--- config.mk ---
export PLATFORM = asap7
export DESIGN_NAME = store_narrow
export DESIGN_NICKNAME = d
export VERILOG_FILES = /design/src/rtl/store_narrow.sv
export SDC_FILE = /design/constraint.sdc
export NUM_CORES = 1
export LEC_CHECK = 0
export BUFFER_PORTS_ARGS = -buffer_cell BUFx4_ASAP7_75t_R
export CORE_AREA = 0.8 0.8 17.4 17.6
export CORNER = WC
export CTS_CLUSTER_SIZE = 10
export DETAILED_ROUTE_END_ITERATION = 7
export DIE_AREA = 0 0 18.2 18.4
export GPL_ROUTABILITY_DRIVEN = 0
export HOLD_SLACK_MARGIN = 6.0
export PLACE_DENSITY_LB_ADDON = 0.12
export SYNTH_ARGS = -nofsm -noshare
export SYNTH_HDL_FRONTEND = slang
export SYNTH_SLANG_ARGS = --single-unit
--- constraint.sdc ---
# times in ps, capacitances in fF
create_clock -name clk -period 507 [get_ports clk]
set_input_delay 50.7 -clock clk [delete_from_list [all_inputs] [get_ports clk]]
set_output_delay 50.7 -clock clk [all_outputs]
set_load 5 [all_outputs]
--- src/rtl/store_narrow.sv ---
// Store-path narrowing unit: turns a 32-bit register value, byte address and access size
// into lane-replicated write data and byte enables for the data memory port. The computed
// request is held in a 2-entry valid/ready buffer, so the outputs come only from registers.
// Optional build macro STORE_OVF_CHECK_EN adds the signed-range overflow flag. When it is
// undefined, out_ovf is tied to 0.
module store_narrow #(
  parameter int unsigned ADDR_W     = 32,
  parameter bit          BIG_ENDIAN = 1'b0
) (
  input  logic              clk,
  input  logic              rst,
  input  logic              in_valid,
  output logic              in_ready,
  input  logic [31:0]       in_data,
  input  logic [ADDR_W-1:0] in_addr,
  input  logic [1:0]        in_size,
  output logic              out_valid,
  input  logic              out_ready,
  output logic [ADDR_W-1:0] out_addr,
  output logic [31:0]       out_wdata,
  output logic [3:0]        out_be,
  output logic              out_misalign,
  output logic              out_ovf
);

  logic [1:0]        lane;
  logic [ADDR_W-1:0] addr_c;
  logic [31:0]       wdata_c;
  logic [3:0]        be_c;
  logic              mis_c;
  logic              ovf_c;

  logic [ADDR_W-1:0] addr_q  [2];
  logic [31:0]       wdata_q [2];
  logic [3:0]        be_q    [2];
  logic              mis_q   [2];
  logic              ovf_q   [2];
  logic [1:0]        count_q;
  logic              wr_ptr_q;
  logic              rd_ptr_q;

  logic accept;
  logic drain;

  assign lane = in_addr[1:0];

  // Word-aligned address: clear the two byte-offset bits.
  always_comb begin
    addr_c       = in_addr;
    addr_c[1:0]  = 2'b00;
  end

  // Lane replication and byte-enable decode. Misaligned or reserved-size requests carry
  // no enables and no data.
  always_comb begin
    wdata_c = 32'h0;
    be_c    = 4'b0000;
    mis_c   = 1'b0;
    unique case (in_size)
      2'b00: begin
        wdata_c = {4{in_data[7:0]}};
        be_c    = BIG_ENDIAN ? (4'b1000 >> lane) : (4'b0001 << lane);
      end
      2'b01: begin
        if (lane[0]) begin
          mis_c = 1'b1;
        end else begin
          wdata_c = {2{in_data[15:0]}};
          if (BIG_ENDIAN) be_c = lane[1] ? 4'b0011 : 4'b1100;
          else            be_c = lane[1] ? 4'b1100 : 4'b0011;
        end
      end
      2'b10: begin
        if (lane != 2'b00) begin
          mis_c = 1'b1;
        end else begin
          wdata_c = in_data;
          be_c    = 4'b1111;
        end
      end
      default: mis_c = 1'b1;
    endcase
  end

`ifdef STORE_OVF_CHECK_EN
  logic byte_fits;
  logic half_fits;

  // A value fits when every bit from the narrowed sign bit upward is equal.
  always_comb begin
    byte_fits = (&in_data[31:7]) | ~(|in_data[31:7]);
    half_fits = (&in_data[31:15]) | ~(|in_data[31:15]);
    ovf_c     = 1'b0;
    if (!mis_c) begin
      if (in_size == 2'b00)      ovf_c = ~byte_fits;
      else if (in_size == 2'b01) ovf_c = ~half_fits;
    end
  end
`else
  assign ovf_c = 1'b0;
`endif

  assign in_ready  = (count_q != 2'd2) && !rst;
  assign out_valid = (count_q != 2'd0);
  assign accept    = in_valid && in_ready;
  assign drain     = out_valid && out_ready;

  // Buffer state: entries, pointers and occupancy. Reset discards everything.
  always_ff @(posedge clk) begin
    if (rst) begin
      for (int i = 0; i < 2; i++) begin
        addr_q[i]  <= '0;
        wdata_q[i] <= 32'h0;
        be_q[i]    <= 4'b0000;
        mis_q[i]   <= 1'b0;
        ovf_q[i]   <= 1'b0;
      end
      count_q  <= 2'd0;
      wr_ptr_q <= 1'b0;
      rd_ptr_q <= 1'b0;
    end else begin
      if (accept) begin
        addr_q[wr_ptr_q]  <= addr_c;
        wdata_q[wr_ptr_q] <= wdata_c;
        be_q[wr_ptr_q]    <= be_c;
        mis_q[wr_ptr_q]   <= mis_c;
        ovf_q[wr_ptr_q]   <= ovf_c;
        wr_ptr_q          <= ~wr_ptr_q;
      end
      if (drain) begin
        rd_ptr_q <= ~rd_ptr_q;
      end
      unique case ({accept, drain})
        2'b10:   count_q <= count_q + 2'd1;
        2'b01:   count_q <= count_q - 2'd1;
        default: count_q <= count_q;
      endcase
    end
  end

  assign out_addr     = addr_q[rd_ptr_q];
  assign out_wdata    = wdata_q[rd_ptr_q];
  assign out_be       = be_q[rd_ptr_q];
  assign out_misalign = mis_q[rd_ptr_q];
  assign out_ovf      = ovf_q[rd_ptr_q];

endmodule

==> results of run 1 <==
[cells in the mapped netlist]
library cell | number | area [µm²]
OA21x2_ASAP7_75t_R | 158 | 16.1
DFFHQNx1_ASAP7_75t_R | 139 | 40.5
BUFx2_ASAP7_75t_R | 87 | 6.34
INVx1_ASAP7_75t_R | 84 | 3.67
NAND2x1_ASAP7_75t_R | 72 | 6.30
AO22x1_ASAP7_75t_R | 58 | 7.61
AND3x1_ASAP7_75t_R | 54 | 4.72
AO21x1_ASAP7_75t_R | 44 | 3.85
NOR2x1_ASAP7_75t_R | 37 | 3.24
AND2x2_ASAP7_75t_R | 27 | 2.36
OAI22x1_ASAP7_75t_R | 26 | 3.79
AO32x1_ASAP7_75t_R | 16 | 1.87
OA31x2_ASAP7_75t_R | 16 | 3.50
AO221x1_ASAP7_75t_R | 8 | 1.17
BUFx3_ASAP7_75t_R | 6 | 0.525
BUFx6f_ASAP7_75t_R | 5 | 0.729
OA211x2_ASAP7_75t_R | 4 | 0.467
OAI21x1_ASAP7_75t_R | 3 | 0.350
BUFx4f_ASAP7_75t_R | 2 | 0.233
OR2x2_ASAP7_75t_R | 2 | 0.175
OR3x1_ASAP7_75t_R | 2 | 0.175
AND4x1_ASAP7_75t_R | 1 | 0.102
AO211x2_ASAP7_75t_R | 1 | 0.233
AOI21x1_ASAP7_75t_R | 1 | 0.117
INVx3_ASAP7_75t_R | 1 | 0.0729
NAND2x2_ASAP7_75t_R | 1 | 0.146
TIELOx1_ASAP7_75t_R | 1 | 0.0437
XOR2x2_ASAP7_75t_R | 1 | 0.160
[cells in the final DEF (no fill, tap or decap), types with 4 or more instances in the layout]
cell type                 instances
OA21x2_ASAP7_75t_R              158
BUFx4_ASAP7_75t_R               139
DFFHQNx1_ASAP7_75t_R            137
INVx1_ASAP7_75t_R                83
BUFx2_ASAP7_75t_R                74
NAND2x1_ASAP7_75t_R              72
AO22x1_ASAP7_75t_R               58
AND3x1_ASAP7_75t_R               54
AO21x1_ASAP7_75t_R               44
NOR2x1_ASAP7_75t_R               37
AND2x2_ASAP7_75t_R               27
OAI22x1_ASAP7_75t_R              26
BUFx10_ASAP7_75t_R               19
OA31x2_ASAP7_75t_R               16
AO32x1_ASAP7_75t_R               16
AO221x1_ASAP7_75t_R               8
BUFx3_ASAP7_75t_R                 5
BUFx5_ASAP7_75t_R                 5
OA211x2_ASAP7_75t_R               4
CKINVDCx5p33_ASAP7_75t_R          4
[through the flow]
step | instance area [µm²] | hold slack [ps]
floorplan | 109 | 67.8
finish | 132 | 13.7
global route | 132 | 7.66
CTS | 132 | 10.6
detailed placement | 120 | 100
global placement | 120 | 99.4
[where the power goes]
group | switching [mW] | leakage [nW] | internal, mW
sequential | 0.0116 | 378 | 0.283
clock | 0.116 | 120 | 0.169
combinational | 0.104 | 1200 | 0.102
total | 0.232 | 1700 | 0.555
[worst register-to-register path, delay by kind of cell (launching register included)]
family                 cells  stage delay [ps]
buffers and inverters      2              141
flip-flops                 1              102
AO/OA/AOI/OAI              3              172
[per-layer routing]
layer  vias up  track usage, %  wire (µm)
M1        3229               -          -
M2        4519            23.7       1110
M3         447            18.0       1230
M4          81            2.80        217
M5           0            1.91         53
M6           0               0          0
M7           -               0          0
[worst paths after layout]
path	to
worst max-delay path	out_wdata[7]
worst min-delay path	addr_q[0][15]
worst max register to register	wdata_q[1][8]
worst min register to register	wdata_q[1][4]
[final cells by class]
type / count / area share (%)
timing repair buffer: 224 / 15.9
tap: 124 / 2.73
clock inverter: 10 / 1.41
multi-input combinational: 532 / 42.7
sequential: 139 / 30.7
tie: 3 / 0.0992
clock buffer: 22 / 3.67
inverter: 85 / 2.87
[logic make-up (layout without fill, tap and decap cells)]
group,count (synthesis),in the layout
compound gates,335,335
simple gates,196,196
buf+inv,185,341
flops,139,139
other cells,1,3
xor+xnor,1,1
[state kept, by name (all words and copies together), names as in the netlist, named ones only]
| signal | count |
|---|---|
| wr_ptr_q | 1 |
| count_q | 2 |
| wdata_q | 64 |
| mis_q | 2 |
| be_q | 8 |
| addr_q | 60 |
| rd_ptr_q | 1 |
[repair_timing]
item                                    CTS  global route
endpoints found under the hold margin    79             0
hold buffers                             71             0
endpoints found under the setup margin   67            57
gates resized for setup                   3             5
==> metrics.md, run 1 <==
| Metric | Value |
|---|---|
| Result of the run | finished, final reports clean |
| Adder-Cell Fraction of Synth Area | 0% |
| DRT Pass-1 Iters | 4 |
| Peak supply drop | 0.00206 V |
| Register area share after synthesis | 37.3% |
| Combined area of the multi-input logic cells | 56.5 µm² |
| Sum of negative setup slack | 0 ps |
| Setup repair after global routing missed its margin | no |
| Kind of critical path | flip-flop to output pin |
| Vias per cell | 7.27 |
| Final standard cell count with taps included and fillers excluded | 1139 |
| Final Hold Vio Count | 0 |
| GRT Total Usage | 9.47% |
| Cells along the critical path | BUFx12f, NAND2x1, OA21x2, BUFx4 |
| Headroom to the max-slew limit | 21.1% |
| Worst path max stage delay | 123 ps |
| Leak Pwr | 1700 nW |
| Post-Place Cells | 1036 |
| Final layout net count | 1072 |
| Worst Clk Skew | 7.32 ps |
| Pre-CTS setup slack | 79.1 ps |
| Compound-cell area share of the yosys netlist | 36.0% |
| Die X | 18.2 µm |
| Iteration-0 DRC count of the detailed router | 145 |
| Power density relative to cell area | 5950 nW/µm² |
| Bufs on Longest Clock Path | 2 |
| Slew at the pin with the worst max-slew slack | 253 ps |
| DRC violations left | 0 |
| Starting utilization of the core area | 39.1% |
| Share of final-layout standard cells stronger than drive strength 1 | 46.3% |
| Clock input transition at the sequential cells of the worst setup and hold paths | 26 ps |
| Worst path buffer plus inverter count | 2 |
| CTS Root Cell | BUFx4_ASAP7_75t_R |
| CP top delay family | flip-flops |
| Diodes inserted | 0 |
| Gate Count Post-Synth | 857 |
| Clock latency on the worst-skew pair | 124 ps |
| Number of global-route vias before repair | 7602 |
| Minimum clock period after layout | 489 ps |
| Sequential cell area | 40.6 µm² |
| Type of the worst min-delay path | input port to flip-flop |
| Max Transition Viols Final | 0 |
| Distinct cell type count after synthesis | 28 |
| Setup-failing EPs final | 0 |
| Clock tree sinks | 139 |
| Syn Std Cell Area | 109 µm² |
| Data required time at the worst endpoint | 456 ps |
| Die area | 335 µm² |
| Instance count on the critical path | 4 |
| Worst r2r path cells | 5 |
| Core Box Area | 278 µm² |
| Slowest library cell on the worst path | DFFHQNx3_ASAP7_75t_R |
| Number of max-capacitance violations reported | 0 |
| Largest net degree at the start of global routing | 79 |
| Startpoint of the tightest hold check path | in_addr[17] |
| Count of warnings emitted by yosys | 1 |
| Number of I/O pins | 142 |
| Antenna Violating Nets Remaining | 0 |
| XOR/XNOR Fraction of Synth Area | 0.148% |
| Setup Buffers After CTS | 0 |
| Number of buffers added by the clock tree synthesis step | 17 |
| Routed wire length per instance | 2.29 µm |
| # rows | 62 |
| Arrival time worst endpoint | 438 ps |
| Post-Route Utilization | 47.7% |
| Area overhead of the layout relative to synthesis | 21.8% |
| Combinational family with the most area after synthesis | compound AO/OA/AOI/OAI gates |
| Die height | 18.4 µm |
| Fraction of the cycle the final worst path needs | 96.4% |
| Area share of and/or/nand/nor cells after synthesis | 15.9% |
| Avg Synthesized Cell Area | 0.127 µm² |
| Least setup slack across all paths after layout | 18.4 ps |
| Number of flip-flops and latches in the synthesized netlist | 139 |
| Via count | 8276 |
| Setup slack, reg-to-reg | 70 ps |
| Power Total | 788 µW |
| Peak clock frequency supported by timing | 2.05 GHz |
| First-pass GRT wire length | 4000 µm |
| Crit path launch type | flip-flop |
| Hold path depth | 4 |
| Total wire length | 2610 µm |
| Detailed Place HPWL | 1580 µm |
| Launch point of the worst reg-to-reg path | count_q[0] |
| Clock tree from TritonCTS | built |
| Total of buffers placed on input and output ports | 138 |
| Number of fill cells | 1464 |
| CTS H-tree lvls | 4 |
| Final global-route overflow total | 0 |
| Endpoint class of the critical path | output pin |
| Highest net fanout along the worst path | 70 |
No activity file was read; power rests on OpenSTA's default activity.
==> inputs of run 2 (changes only) <==
Settings changed: CTS_BUF_LIST set to BUFx4_ASAP7_75t_R BUFx8_ASAP7_75t_R.
==> run 2 against run 1 <==
Against the previous run:
- non-clock buffer count decreased by 1
- worst hold slack better by 4.5 ps
- critical path type unchanged
- design area decreased by 1.4%
- sequential power barely moved
- sequential share of layout area rose by 0.42 points
- combinational power about the same
- via count decreased by 0.71%
- critical path depth unchanged
- worst setup slack gained 5.4 ps
==> metrics.md, run 2 (synthesis results as in run 1) <==
| Metric | Value |
|---|---|
| Result of the run | finished, final reports clean (unchanged) |
| Number of global-route vias before repair | 7592 (was 7602) |
| Die area | 335 µm² (unchanged) |
| Antenna Violating Nets Remaining | 0 (unchanged) |
| Cells along the critical path | BUFx10, NAND2x1, OA21x2, BUFx4 (was BUFx12f, NAND2x1, OA21x2, BUFx4) |
| Diodes inserted | 0 (unchanged) |
| Share of power burned in registers | 41.4% (was 37.5%) |
| Headroom to the max-slew limit | 21.1% (about the same) |
| Sequential cell area | 40.6 µm² (unchanged) |
| Area overhead of the layout relative to synthesis | 20.2% (was 21.8%) |
| Most common cell after layout, fill and taps aside | OA21x2_ASAP7_75t_R (unchanged) |
| Largest net degree at the start of global routing | 79 (unchanged) |
| Power density relative to cell area | 5450 nW/µm² (was 5950 nW/µm²) |
| Final layout net count | 1071 (was 1072) |
| Iteration-0 DRC count of the detailed router | 158 (was 145) |
| Arrival time worst endpoint | 432 ps (was 438 ps) |
| CTS Root Cell | BUFx4_ASAP7_75t_R (unchanged) |
| Crit path launch type | flip-flop (unchanged) |
| Final Hold Vio Count | 0 (unchanged) |
| Share of final-layout standard cells stronger than drive strength 1 | 46.3% (about the same) |
| # rows | 62 (unchanged) |
| Vias per cell | 7.22 (was 7.27) |
| GRT Total Usage | 9.40% (was 9.47%) |
| Number of fill cells | 1453 (was 1464) |
| Sum of negative setup slack | 0 ps (unchanged) |
| Final global-route overflow total | 0 (unchanged) |
| Number of flip-flops in the largest register | 64 (unchanged) |
| Die X | 18.2 µm (unchanged) |
| Register with the most flip-flops | wdata_q (unchanged) |
| Peak clock frequency supported by timing | 2.07 GHz (was 2.05 GHz) |
| Peak supply drop | 0.00202 V (was 0.00206 V) |
| CP top delay family | buffers and inverters (was flip-flops) |
| Number of max-capacitance violations reported | 0 (unchanged) |
| Minimum clock period after layout | 483 ps (was 489 ps) |
| DRT Pass-1 Iters | 4 (unchanged) |
| DRC violations left | 0 (unchanged) |
| Top Registers | wdata_q x64, addr_q x60, be_q x8 (unchanged) |
| Detailed Place HPWL | 1580 µm (unchanged) |
| Slew at the pin with the worst max-slew slack | 252 ps (was 253 ps) |
| Total wire length | 2590 µm (was 2610 µm) |
| Via count | 8217 (was 8276) |
| P_int | 484 µW (was 555 µW) |
| Worst Clk Skew | 6.56 ps (was 7.32 ps) |
| Setup repair after global routing missed its margin | no (unchanged) |
| Fraction of the cycle the final worst path needs | 95.3% (was 96.4%) |
| CTS H-tree lvls | 4 (unchanged) |
| Routed wire length per instance | 2.28 µm (was 2.29 µm) |
| Worst path max stage delay | 114 ps (was 123 ps) |
| Clock latency on the worst-skew pair | 115 ps (was 124 ps) |
| Bufs on Longest Clock Path | 2 (unchanged) |
| Kind of critical path | flip-flop to output pin (unchanged) |
| Worst path buffer plus inverter count | 2 (unchanged) |
| Power Total | 712 µW (was 788 µW) |
| Data required time at the worst endpoint | 456 ps (about the same) |
| Setup-failing EPs final | 0 (unchanged) |
| Combined area of the multi-input logic cells | 56.5 µm² (unchanged) |
| Highest net fanout along the worst path | 70 (unchanged) |
| Setup Buffers After CTS | 0 (unchanged) |
| Net switching power | 226 µW (was 232 µW) |
| Type of the worst min-delay path | input port to flip-flop (unchanged) |
| Fraction of power spent switching nets | 31.7% (was 29.4%) |
| Combinational share of power | 29.1% (was 26.3%) |
| Number of buffers added by the clock tree synthesis step | 17 (unchanged) |
| Clock tree sinks | 139 (unchanged) |
| Max Transition Viols Final | 0 (unchanged) |
| First-pass GRT wire length | 3960 µm (was 4000 µm) |
| Core Box Area | 278 µm² (unchanged) |
| Number of I/O pins | 142 (unchanged) |
| Leading cell types in the layout, fill and taps excluded | OA21x2_ASAP7_75t_R, BUFx4_ASAP7_75t_R, DFFHQNx1_ASAP7_75t_R (unchanged) |
| Starting utilization of the core area | 39.1% (unchanged) |
| Startpoint of the tightest hold check path | in_valid (was in_addr[17]) |
| Total of buffers placed on input and output ports | 138 (unchanged) |
| Slowest library cell on the worst path | DFFHQNx3_ASAP7_75t_R (unchanged) |
| Die height | 18.4 µm (unchanged) |
| Clock input transition at the sequential cells of the worst setup and hold paths | 26 ps (about the same) |
| Endpoint class of the critical path | output pin (unchanged) |
| Clock tree from TritonCTS | built (unchanged) |
| Launch point of the worst reg-to-reg path | count_q[0] (unchanged) |
| Leak Pwr | 1650 nW (was 1700 nW) |
| Clock network fraction of total power | 29.5% (was 36.2%) |
==> run 2: changes by cell type in the layout (fill, tap and decap cells not counted) <==
cell / change
BUFx2_ASAP7_75t_R: -1
BUFx10_ASAP7_75t_R: -17
INVx4_ASAP7_75t_R: +2
BUFx12f_ASAP7_75t_R: -2
BUFx24_ASAP7_75t_R: -2
BUFx8_ASAP7_75t_R: +16
INVx2_ASAP7_75t_R: +3
==> run 2: repair_timing <==
item,CTS,global route
gates cloned,0,0
endpoints found under the setup margin,35,38
pin swaps,0,0
gates resized for setup,2,4
endpoints found under the hold margin,78,15
hold buffers,55,15
==> run 2: path summary, 6_finish.rpt <==
path                                  endpoint  slack (ps)  depth (start not counted)
worst max-delay path              out_misalign          24                          4
worst min-delay path                count_q[0]          18                          4
worst max register to register  wdata_q[1][25]          65                          5
worst min register to register   wdata_q[1][4]         100                          2
==> run 2: area by class of cell <==
class / instances / share of cell area [%]
clock buffers: 17 / 2.22
flip-flops and latches: 139 / 31.1
tie cells: 3 / 0.101
clock inverters: 15 / 1.70
inverters: 85 / 2.90
multi-input cells: 532 / 43.3
repair buffers: 223 / 16.0
well taps: 124 / 2.77
==> run 2: tightest hold or removal path: stages <==
cell,delay [ps]
BUFx4_ASAP7_75t_R,40
NAND2x1_ASAP7_75t_R,16
OA211x2_ASAP7_75t_R,34
NOR2x1_ASAP7_75t_R,13
==> run 2: power by group through the flow <==
| stage | combinational, mW | sequential [mW] | clock, mW |
|---|---|---|---|
| 2_1_floorplan | 0.148 | 0.302 | 0 |
| 3_3_place_gp | 0.201 | 0.303 | 0 |
| 3_5_place_dp | 0.201 | 0.303 | 0 |
| 4_1_cts | 0.207 | 0.295 | 0.213 |
| 5_1_grt | 0.217 | 0.295 | 0.222 |
| 6_report | 0.207 | 0.295 | 0.210 |
==> run 2: through the flow <==
step	instances	hold slack (ps)	cell area (µm²)	setup WS, ps	util [%]
after floorplan	859	67.8	109	133	-
after global placement	1036	99.4	120	79.1	43.3
after detailed placement	1036	100	120	79.1	43.3
after CTS	1123	6.05	129	6.05	46.6
after global routing	1138	10.6	131	4.78	47.0
final	1138	18.3	131	23.8	47.0
==> run 2: layer usage <==
| metal | up-vias | part of all wire (%) | track usage [%] | wire [µm] |
|---|---|---|---|---|
| M3 | 425 | 47 | 18.0 | 1220 |
| M2 | 4484 | 43 | 23.4 | 1120 |
| M5 | 0 | 2.0 | 1.91 | 52 |
| M4 | 81 | 7.8 | 2.81 | 201 |
| M6 | 0 | 0 | 0 | 0 |
| M1 | 3227 | - | - | - |
| M7 | - | 0 | 0 | 0 |
==> inputs of run 3 (changes only) <==
Settings changed: CORE_AREA 0.8 0.8 17.4 17.6 to 0.8 0.8 14.5 14.7, DIE_AREA 0 0 18.2 18.4 to 0 0 15.3 15.5.
==> run 3 against run 2 <==
Against the previous run:
- non-clock buffer count rose by 4
- sequential share of layout area rose by 0.28 points
- wire length fell by 6.6%
- utilization rose by 22 points
- via count rose by 2.9%
- die area fell by 29%
- clock power fell by 3%
==> metrics.md, run 3 (synthesis results as in run 1) <==
| Metric | Value |
|---|---|
| # rows | 51 (was 62) |
| Leak Pwr | 1660 nW (was 1650 nW) |
| Antenna Violating Nets Remaining | 0 (unchanged) |
| Post-Place Cells | 1018 (was 1036) |
| Fin Hold WS | 14.0 ps (was 18.3 ps) |
| Minimum clock period after layout | 484 ps (was 483 ps) |
| Kind of critical path | flip-flop to output pin (unchanged) |
| Final standard cell count with taps included and fillers excluded | 1120 (was 1138) |
| Final Hold Vio Count | 0 (unchanged) |
| Detailed Place HPWL | 1550 µm (was 1580 µm) |
| GRT Total Usage | 12.4% (was 9.40%) |
| Share of final-layout standard cells stronger than drive strength 1 | 46.5% (was 46.3%) |
| Bufs on Longest Clock Path | 2 (unchanged) |
| Clock tree from TritonCTS | built (unchanged) |
| Number of max-capacitance violations reported | 0 (unchanged) |
| Number of buffers added by the clock tree synthesis step | 17 (unchanged) |
| Setup repair after global routing missed its margin | no (unchanged) |
| Headroom to the max-slew limit | 21.9% (was 21.1%) |
| Clock input transition at the sequential cells of the worst setup and hold paths | 25 ps (was 26 ps) |
| Core Box Area | 188 µm² (was 278 µm²) |
| Fraction of the cycle the final worst path needs | 95.4% (was 95.3%) |
| Sequential cell area | 40.6 µm² (unchanged) |
| Post-Route Utilization | 68.8% (was 47.0%) |
| Number of global-route vias before repair | 7744 (was 7592) |
| Die height | 15.5 µm (was 18.4 µm) |
| Post-placement cell area | 120 µm² (about the same) |
| Endpoint class of the critical path | output pin (unchanged) |
| Die area | 237 µm² (was 335 µm²) |
| Die X | 15.3 µm (was 18.2 µm) |
| CTS Root Cell | BUFx4_ASAP7_75t_R (unchanged) |
| Number of I/O pins | 142 (unchanged) |
| Power density relative to cell area | 5460 nW/µm² (was 5450 nW/µm²) |
| Final global-route overflow total | 0 (unchanged) |
| Cells along the critical path | BUFx10, NAND2x1, OA21x2, BUFx4 (unchanged) |
| Number of flip-flops in the largest register | 64 (unchanged) |
| Largest net degree at the start of global routing | 94 (was 79) |
| Max Transition Viols Final | 0 (unchanged) |
| Slowest library cell on the worst path | DFFHQNx3_ASAP7_75t_R (unchanged) |
| Area overhead of the layout relative to synthesis | 19.1% (was 20.2%) |
| Crit path launch type | flip-flop (unchanged) |
| Starting utilization of the core area | 57.7% (was 39.1%) |
| Via count | 8458 (was 8217) |
| Register with the most flip-flops | wdata_q (unchanged) |
| Power Total | 707 µW (was 712 µW) |
| Setup-failing EPs final | 0 (unchanged) |
| Summed area of non-filler cells in the final layout | 129 µm² (was 131 µm²) |
| CTS H-tree lvls | 4 (unchanged) |
| Routed wire length per instance | 2.16 µm (was 2.28 µm) |
| DRC violations left | 0 (unchanged) |
| Highest net fanout along the worst path | 42 (was 70) |
| Diodes inserted | 0 (unchanged) |
| Result of the run | finished, final reports clean (unchanged) |
| Clock latency on the worst-skew pair | 113 ps (was 115 ps) |
| Total of buffers placed on input and output ports | 138 (unchanged) |
| Total wire length | 2420 µm (was 2590 µm) |
| Type of the worst min-delay path | input port to flip-flop (unchanged) |
| First-pass GRT wire length | 3800 µm (was 3960 µm) |
| Combined area of the multi-input logic cells | 56.5 µm² (unchanged) |
| Peak clock frequency supported by timing | 2.07 GHz (about the same) |
| Least setup slack across all paths after layout | 23.3 ps (was 23.8 ps) |
| Most common cell after layout, fill and taps aside | OA21x2_ASAP7_75t_R (unchanged) |
| Peak supply drop | 0.00218 V (was 0.00202 V) |
| Number of fill cells | 946 (was 1453) |
| Sum of negative setup slack | 0 ps (unchanged) |
| Final layout net count | 1075 (was 1071) |
| Arrival time worst endpoint | 433 ps (was 432 ps) |
| DRT Pass-1 Iters | 4 (unchanged) |
| Vias per cell | 7.55 (was 7.22) |
| Worst Clk Skew | 7.38 ps (was 6.56 ps) |
| Data required time at the worst endpoint | 456 ps (about the same) |
| Leading cell types in the layout, fill and taps excluded | OA21x2_ASAP7_75t_R, BUFx4_ASAP7_75t_R, DFFHQNx1_ASAP7_75t_R (unchanged) |
| Iteration-0 DRC count of the detailed router | 219 (was 158) |
| Slew at the pin with the worst max-slew slack | 250 ps (was 252 ps) |
| Worst path max stage delay | 134 ps (was 114 ps) |
| Top Registers | wdata_q x64, addr_q x60, be_q x8 (unchanged) |
| Clock tree sinks | 139 (unchanged) |
| Pre-CTS setup slack | 62.1 ps (was 79.1 ps) |
-- run 3: cell types whose count changed in the layout (fill, tap and decap cells not counted), sizes merged --
cell and change:
CKINVDC -4, BUF +8
-- run 3: worst paths after layout --
kind              cells after the start  slack [ps]       endpoint     startpoint
hold reg to reg                       2         100  wdata_q[1][4]  wdata_q[1][4]
setup reg to reg                      5          46  wdata_q[1][5]     count_q[0]
hold / removal                        3          14  addr_q[1][29]    in_addr[31]
setup / recovery                      4          23  out_wdata[17]      flip-flop
-- run 3: cell type report --
cell class / count / share of cell area (%)
multi-input cells: 532 / 43.6
flip-flops and latches: 139 / 31.4
repair buffers: 227 / 16.4
inverters: 85 / 2.93
clock buffers: 21 / 2.61
well taps: 102 / 2.30
clock inverters: 11 / 0.665
tie cells: 3 / 0.101
-- run 3: per-layer routing --
layer	vias to the layer above	part of all wire (%)	GRT usage (%)	wire length [µm]
M2	4549	36	29.1	862
M5	2	2.6	2.81	64
M1	3235	-	-	-
M3	576	50	25.0	1210
M4	96	12	3.26	281
M6	0	0.12	0	3
M7	-	0	0	0
-- run 3: power breakdown --
group / switching (mW) / internal, mW
sequential: 0.0121 / 0.283
combinational: 0.103 / 0.103
clock: 0.0973 / 0.107
-- run 3: critical path, delay by kind of cell, from the launching register on --
family                 cells  cell delay (ps)
AOI/OAI and AO/OA          1               36
DFF                        1              134
and+or+nand+nor            1               26
buffers and inverters      2              115
-- run 3: timing repair --
item	CTS	global route
hold buffers	39	29
resized for setup	0	2
endpoints found under the hold margin	77	29
setup buffers	2	0
gates cloned	0	0
endpoints found under the setup margin	58	3
